[src/rtl/matrix_frame_scanner.sv]
// Drives two 8x8 LED matrices as one 16x8 playfield, one row per slot with a blanked lead-in.
// Game inputs are captured once per frame so a frame never mixes old and new state.
module matrix_frame_scanner #(
    parameter int SCAN_DIV     = 50000,
    parameter int BLANK_CYC    = 4,
    parameter int BLINK_FRAMES = 64
) (
    input  logic       FPGA_clk,
    input  logic       reset,
    input  logic [1:0] gamestate,
    input  logic [3:0] x,
    input  logic [2:0] y,
    input  logic [7:0] my_plate,
    input  logic [7:0] enemy_plate,
    output logic [7:0] dot_row,
    output logic [7:0] dot0_col,
    output logic [7:0] dot1_col,
    output logic       frame_start
);

    localparam int DIV_W   = (SCAN_DIV > 2) ? $clog2(SCAN_DIV) : 1;
    localparam int BLINK_W = (BLINK_FRAMES > 2) ? $clog2(BLINK_FRAMES) : 1;

    typedef enum logic [1:0] {
        GS_COUNTDOWN = 2'd0,
        GS_PLAY      = 2'd1,
        GS_OVER      = 2'd2,
        GS_GOAL      = 2'd3
    } gs_t;

    logic [DIV_W-1:0]   r_div;
    logic [2:0]         r_row;
    logic [BLINK_W-1:0] r_blink;
    logic               r_dark;
    gs_t                r_gs;
    logic [3:0]         r_x;
    logic [2:0]         r_y;
    logic [7:0]         r_my;
    logic [7:0]         r_enemy;
    logic [7:0]         r_dot_row;
    logic [7:0]         r_dot0;
    logic [7:0]         r_dot1;
    logic               r_frame_start;

    logic               w_tick;
    logic               w_wrap;
    logic [DIV_W-1:0]   w_div_next;
    logic [2:0]         w_row_next;
    logic [BLINK_W-1:0] w_blink_next;
    logic               w_dark_next;
    gs_t                w_gs_next;
    logic [3:0]         w_x_next;
    logic [2:0]         w_y_next;
    logic [7:0]         w_my_next;
    logic [7:0]         w_enemy_next;
    logic [7:0]         w_plate0;
    logic [7:0]         w_plate1;
    logic [7:0]         w_ball0;
    logic [7:0]         w_ball1;
    logic [7:0]         w_col0_next;
    logic [7:0]         w_col1_next;
    logic [7:0]         w_row_sel_next;
    logic               w_blank_next;

    // Outputs are built from next-state values so the registered LEDs line up with
    // the divider/row they belong to rather than lagging one cycle behind.
    always_comb begin
        w_tick     = (r_div == DIV_W'(SCAN_DIV - 1));
        w_wrap     = w_tick && (r_row == 3'd7);
        w_div_next = w_tick ? '0 : r_div + 1'b1;
        w_row_next = w_tick ? r_row + 3'd1 : r_row;

        w_gs_next    = w_wrap ? gs_t'(gamestate) : r_gs;
        w_x_next     = w_wrap ? x           : r_x;
        w_y_next     = w_wrap ? y           : r_y;
        w_my_next    = w_wrap ? my_plate    : r_my;
        w_enemy_next = w_wrap ? enemy_plate : r_enemy;

        w_blink_next = r_blink;
        w_dark_next  = r_dark;
        if (w_wrap) begin
            if (r_blink == BLINK_W'(BLINK_FRAMES - 1)) begin
                w_blink_next = '0;
                w_dark_next  = ~r_dark;
            end else begin
                w_blink_next = r_blink + 1'b1;
            end
        end

        w_plate0 = {7'b0, w_enemy_next[w_row_next]};
        w_plate1 = {w_my_next[w_row_next], 7'b0};
        w_ball0  = 8'h00;
        w_ball1  = 8'h00;
        if (w_y_next == w_row_next) begin
            if (w_x_next[3]) w_ball1 = 8'b1 << w_x_next[2:0];
            else             w_ball0 = 8'b1 << w_x_next[2:0];
        end

        case (w_gs_next)
            GS_COUNTDOWN: begin
                w_col0_next = w_plate0;
                w_col1_next = w_plate1;
            end
            GS_PLAY: begin
                w_col0_next = w_plate0 | w_ball0;
                w_col1_next = w_plate1 | w_ball1;
            end
            GS_OVER: begin
                w_col0_next = w_dark_next ? 8'h00 : 8'hFF;
                w_col1_next = w_dark_next ? 8'h00 : 8'hFF;
            end
            default: begin
                w_col0_next = w_plate0 | (w_dark_next ? 8'h00 : w_ball0);
                w_col1_next = w_plate1 | (w_dark_next ? 8'h00 : w_ball1);
            end
        endcase

        w_row_sel_next = 8'b1 << w_row_next;
        w_blank_next   = (w_div_next < DIV_W'(BLANK_CYC));
        if (w_blank_next) begin
            w_row_sel_next = 8'h00;
            w_col0_next    = 8'h00;
            w_col1_next    = 8'h00;
        end
    end

    always_ff @(posedge FPGA_clk or negedge reset) begin
        if (!reset) begin
            r_div         <= '0;
            r_row         <= 3'd0;
            r_blink       <= '0;
            r_dark        <= 1'b0;
            r_gs          <= GS_COUNTDOWN;
            r_x           <= 4'd0;
            r_y           <= 3'd0;
            r_my          <= 8'h00;
            r_enemy       <= 8'h00;
            r_dot_row     <= 8'h00;
            r_dot0        <= 8'h00;
            r_dot1        <= 8'h00;
            r_frame_start <= 1'b0;
        end else begin
            r_div         <= w_div_next;
            r_row         <= w_row_next;
            r_blink       <= w_blink_next;
            r_dark        <= w_dark_next;
            r_gs          <= w_gs_next;
            r_x           <= w_x_next;
            r_y           <= w_y_next;
            r_my          <= w_my_next;
            r_enemy       <= w_enemy_next;
            r_dot_row     <= w_row_sel_next;
            r_dot0        <= w_col0_next;
            r_dot1        <= w_col1_next;
            r_frame_start <= w_wrap;
        end
    end

    assign dot_row     = r_dot_row;
    assign dot0_col    = r_dot0;
    assign dot1_col    = r_dot1;
    assign frame_start = r_frame_start;

endmodule
[config.mk]
export PLATFORM = asap7
export DESIGN_NAME = matrix_frame_scanner
export DESIGN_NICKNAME = d
export VERILOG_FILES = /design/src/rtl/matrix_frame_scanner.sv
export SDC_FILE = /design/constraint.sdc
export NUM_CORES = 1
export LEC_CHECK = 0
export BUFFER_PORTS_ARGS = -buffer_cell BUFx4_ASAP7_75t_R
export CORE_MARGIN = 1
export CORE_UTILIZATION = 35
export CORNER = BC
export CTS_BUF_LIST = BUFx4_ASAP7_75t_R BUFx8_ASAP7_75t_R BUFx16f_ASAP7_75t_R
export CTS_CLUSTER_DIAMETER = 15
export DETAILED_ROUTE_END_ITERATION = 7
export PLACE_DENSITY = 0.66
export SETUP_SLACK_MARGIN = 40.0
export SLEW_MARGIN = 10
export SYNTH_ARGS = -nofsm -noshare
export SYNTH_HDL_FRONTEND = slang
export SYNTH_SLANG_ARGS = --single-unit
[constraint.sdc]
# times in ps, capacitances in fF
create_clock -name FPGA_clk -period 610 [get_ports FPGA_clk]
set_input_delay 61 -clock FPGA_clk [delete_from_list [all_inputs] [get_ports FPGA_clk]]
set_output_delay 61 -clock FPGA_clk [all_outputs]
set_load 1 [all_outputs]
==> impl_results.md <==
* Max Cap Violations at 0
* Row cnt at 49
* Fin nets at 577
* Max incr delay on CP at 91 ps
* Core Region at 176 sq um
* Slowest-stage cell, CP: DFFASRHQNx1
* Top Metal Used: M5
* Cells after Synth at 430
* Reg2reg setup slack at 194 ps
* Top delay family on crit path: simple AND/OR/NAND/NOR gates
* Drt total wl at 1.24 mm
* Unique masters post-synth at 40
* Initial Util at 0.355
* Clock Pin Slew Worst Setup and Hold Paths at 21 ps
* DP Wirelength at 917 microns
* Routability cong. at 0.547
* Leakage power at 39.5 nW
* Area share of xor/xnor cells in the synthesized design at 0.0489
* Clk sinks at 76
* Fraction of the mapped netlist area in simple logic gates at 0.250
* M2 Wirelength at 475 microns
* Sequential-to-total area share from yosys stat at 0.462
* Synth-to-layout area growth at 19.2%
* Hold WC Path Type: primary input to flip-flop
* Vias in the first global route at 4,072
* Grt total ovfl at 0
* Top Ports at 52
* Required @ worst endpoint at 646 ps
* Setup CP Type: flip-flop to flip-flop
* Post-synth top area share at 0.462
* Peak VDD IR at 0.970 mV
* CTS tree: built
* Most area-hungry cell type in the Yosys netlist: DFFASRHQNx1
* H-tree depth at 3
* Die width at 15.3 microns
* CTS Buffer Depth at 2
* Top FF cell, synth: DFFASRHQNx1
* Mapped Area at 62.4 sq um
* Adder-Cell Fraction of Synth Area at 0
* Total GRT Usage at 0.0674
* Fillers at 852
* DRC errors left at 0
* Ys Warns at 1
* Post-Place Cells at 637
* Final setup vio count at 0
* # diodes at 0
* Skew final at 3.91 ps
* Clk root buf: BUFx4
* Crit path cell chain: OR3x1 > OR4x1 > AO21x1 > INVx2 > OR2x2 > AND3x1 > OA21x2
* Crit path DAT at 452 ps
* # hold bufs at CTS at 0
* Share of cells above drive strength 1 at 0.315
* Post-route setup TNS at 0 ps
* Synth Area per Inst at 0.145 sq um
* Slew margin rel. at 0.412
* Fmax at 2.41 GHz
* Postcts setup bufs at 0
* Drt wl/cell at 1.91 microns
* Largest net degree at the start of global routing at 77
* Final cycle utilization of the critical path at 0.681
* Number of buffers created by CTS at 9
* Largest cells by area after synthesis: DFFASRHQNx1 (46%), OA21x2 (4.9%), AND3x1 (4.6%)
* Buf/Inv on CP at 1
* Non-filler cells, final at 653
* Yosys reg bits at 76
* Die area at 236 sq um
* Min cycle time layout at 416 ps
* Final Slew Violations at 0
* Measured slew at the worst slew-check pin at 188 ps
* FFs w/ async S/R, synth at 1.00
* First-pass GRT wire length at 2.00 mm
* Most instantiated cells after synthesis: DFFASRHQNx1 (76), INVx1 (63), AND3x1 (33)
* Combinational family with the most area after synthesis: simple AND/OR/NAND/NOR gates
* Post-cts sizing count at 0
* Worst-Skew Late Latency at 49 ps
* Run status: completed
* Drt via density at 6.65
* Power density cells at 3340 mW/mm^2
* DIE HEIGHT at 15.3 microns
* DR pass1 iterations at 3
* DRT iter0 DRCs at 155
* RSZ-0062 raised after global routing: no
* Routed Antenna Nets at 0
* Most numerous cell in the Yosys netlist: DFFASRHQNx1
* Startpoint types: flip-flop
* PortBufs at 51
* Compound-gate portion of the synthesized area at 0.169
* Crit path max fanout at 23
* WL M4 at 115 microns
* CP endpoint kind: flip-flop
* Vias post-DR at 4,343
* M3 WL at 618 microns
* Hold Fails Final Rpt at 0
worst register-to-register path: stages, from the launching register on:
cell	delay, ps
DFFASRHQNx1	91
OR3x1	50
OR4x1	84
AO21x1	61
INVx2	31
OR2x2	26
AND3x1	37
OA21x2	23
metal layers:
metal  GRT usage  vias up
M1             -     1638
M2         0.153     2441
M3         0.134      230
M4        0.0242       34
M5        0.0186        0
M6             0        0
M7             0        -
stage by stage:
stage / cell area, sq um / hold slack [ps] / utilization / worst slack [ps] / power (mW)
floorplan: 65.6 / 37.2 / - / 306 / 0.119
global placement: 72.3 / 39.0 / 0.411 / 208 / 0.129
detailed placement: 72.3 / 39.7 / 0.411 / 203 / 0.130
CTS: 74.3 / 28.4 / 0.423 / 200 / 0.250
global route: 74.3 / 27.2 / 0.423 / 183 / 0.256
finish: 74.3 / 29.8 / 0.423 / 194 / 0.248
placed cells by master (no fill, tap or decap), types with 2 or more instances in the layout:
master / n
XNOR2x2: 11
OA21x2: 30
AND5x1: 3
INVx1: 63
AOI21x1: 12
INVx5: 3
XOR2x2: 8
INVx2: 3
AND3x1: 33
AOI22x1: 2
NOR2x1: 7
OA22x2: 3
OAI22x1: 2
AND4x1: 13
OAI21x1: 6
NAND2x1: 23
OA221x2: 3
OA211x2: 4
BUFx4: 60
OR5x1: 8
AO221x1: 2
OR4x1: 14
OR3x1: 14
DFFASRHQNx1: 76
NAND3x1: 6
AO21x1: 17
AO31x2: 4
OR2x2: 18
TIEHIx1: 76
AND2x2: 19
CKINVDCx5p33: 2
sequential cells by signal, indices dropped and copies added, names as in the netlist, 3 cells and up:
register and cells:
r_blink 6, r_div 16, dot1_col 8, r_x 4, dot_row 8, r_enemy 8
r_my 8, r_y 3, r_row 3, dot0_col 8
report_power, final:
group / switching [mW] / leakage (nW) / total (mW) / internal (mW)
combinational: 0.0101 / 30.3 / 0.0154 / 0.00528
sequential: 0 / 7.96 / 0.111 / 0.111
clock: 0.0776 / 1.23 / 0.122 / 0.0443
total: 0.0877 / 39.5 / 0.248 / 0.160
layout make-up:
cell class / instances / area [sq um] / area share
clock buffers: 9 / 0.919 / 0.0124
clock inverters: 7 / 1.11 / 0.0149
inverters: 66 / 2.93 / 0.0394
multi-input cells: 270 / 29.2 / 0.393
flip-flops and latches: 76 / 28.8 / 0.388
well taps: 98 / 2.86 / 0.0384
tie cells: 76 / 3.32 / 0.0447
repair buffers: 51 / 5.21 / 0.0700
logic make-up (layout without fill, tap and decap cells):
logic type,count (synthesis),after routing
AOI/OAI and AO/OA,88,88
xor gates and xnor gates,19,19
buffers and inverters,83,133
DFF,76,76
other,1,76
and+or+nand+nor,163,163
final timing paths:
check	endpoint	cells after the start	from
worst max-delay path	dot0_col[3]$_DFF_PN0_	7	r_row[0]$_DFF_PN0_
worst min-delay path	r_enemy[7]$_DFF_PN0_	2	enemy_plate[7]
worst max register to register	dot0_col[3]$_DFF_PN0_	7	r_row[0]$_DFF_PN0_
worst min register to register	r_y[0]$_DFF_PN0_	1	r_y[0]$_DFF_PN0_
max in group asynchronous	r_my[4]$_DFF_PN0_	1	reset
min in group asynchronous	frame_start$_DFF_PN0_	1	reset
No activity file was read; power rests on OpenSTA's default activity.
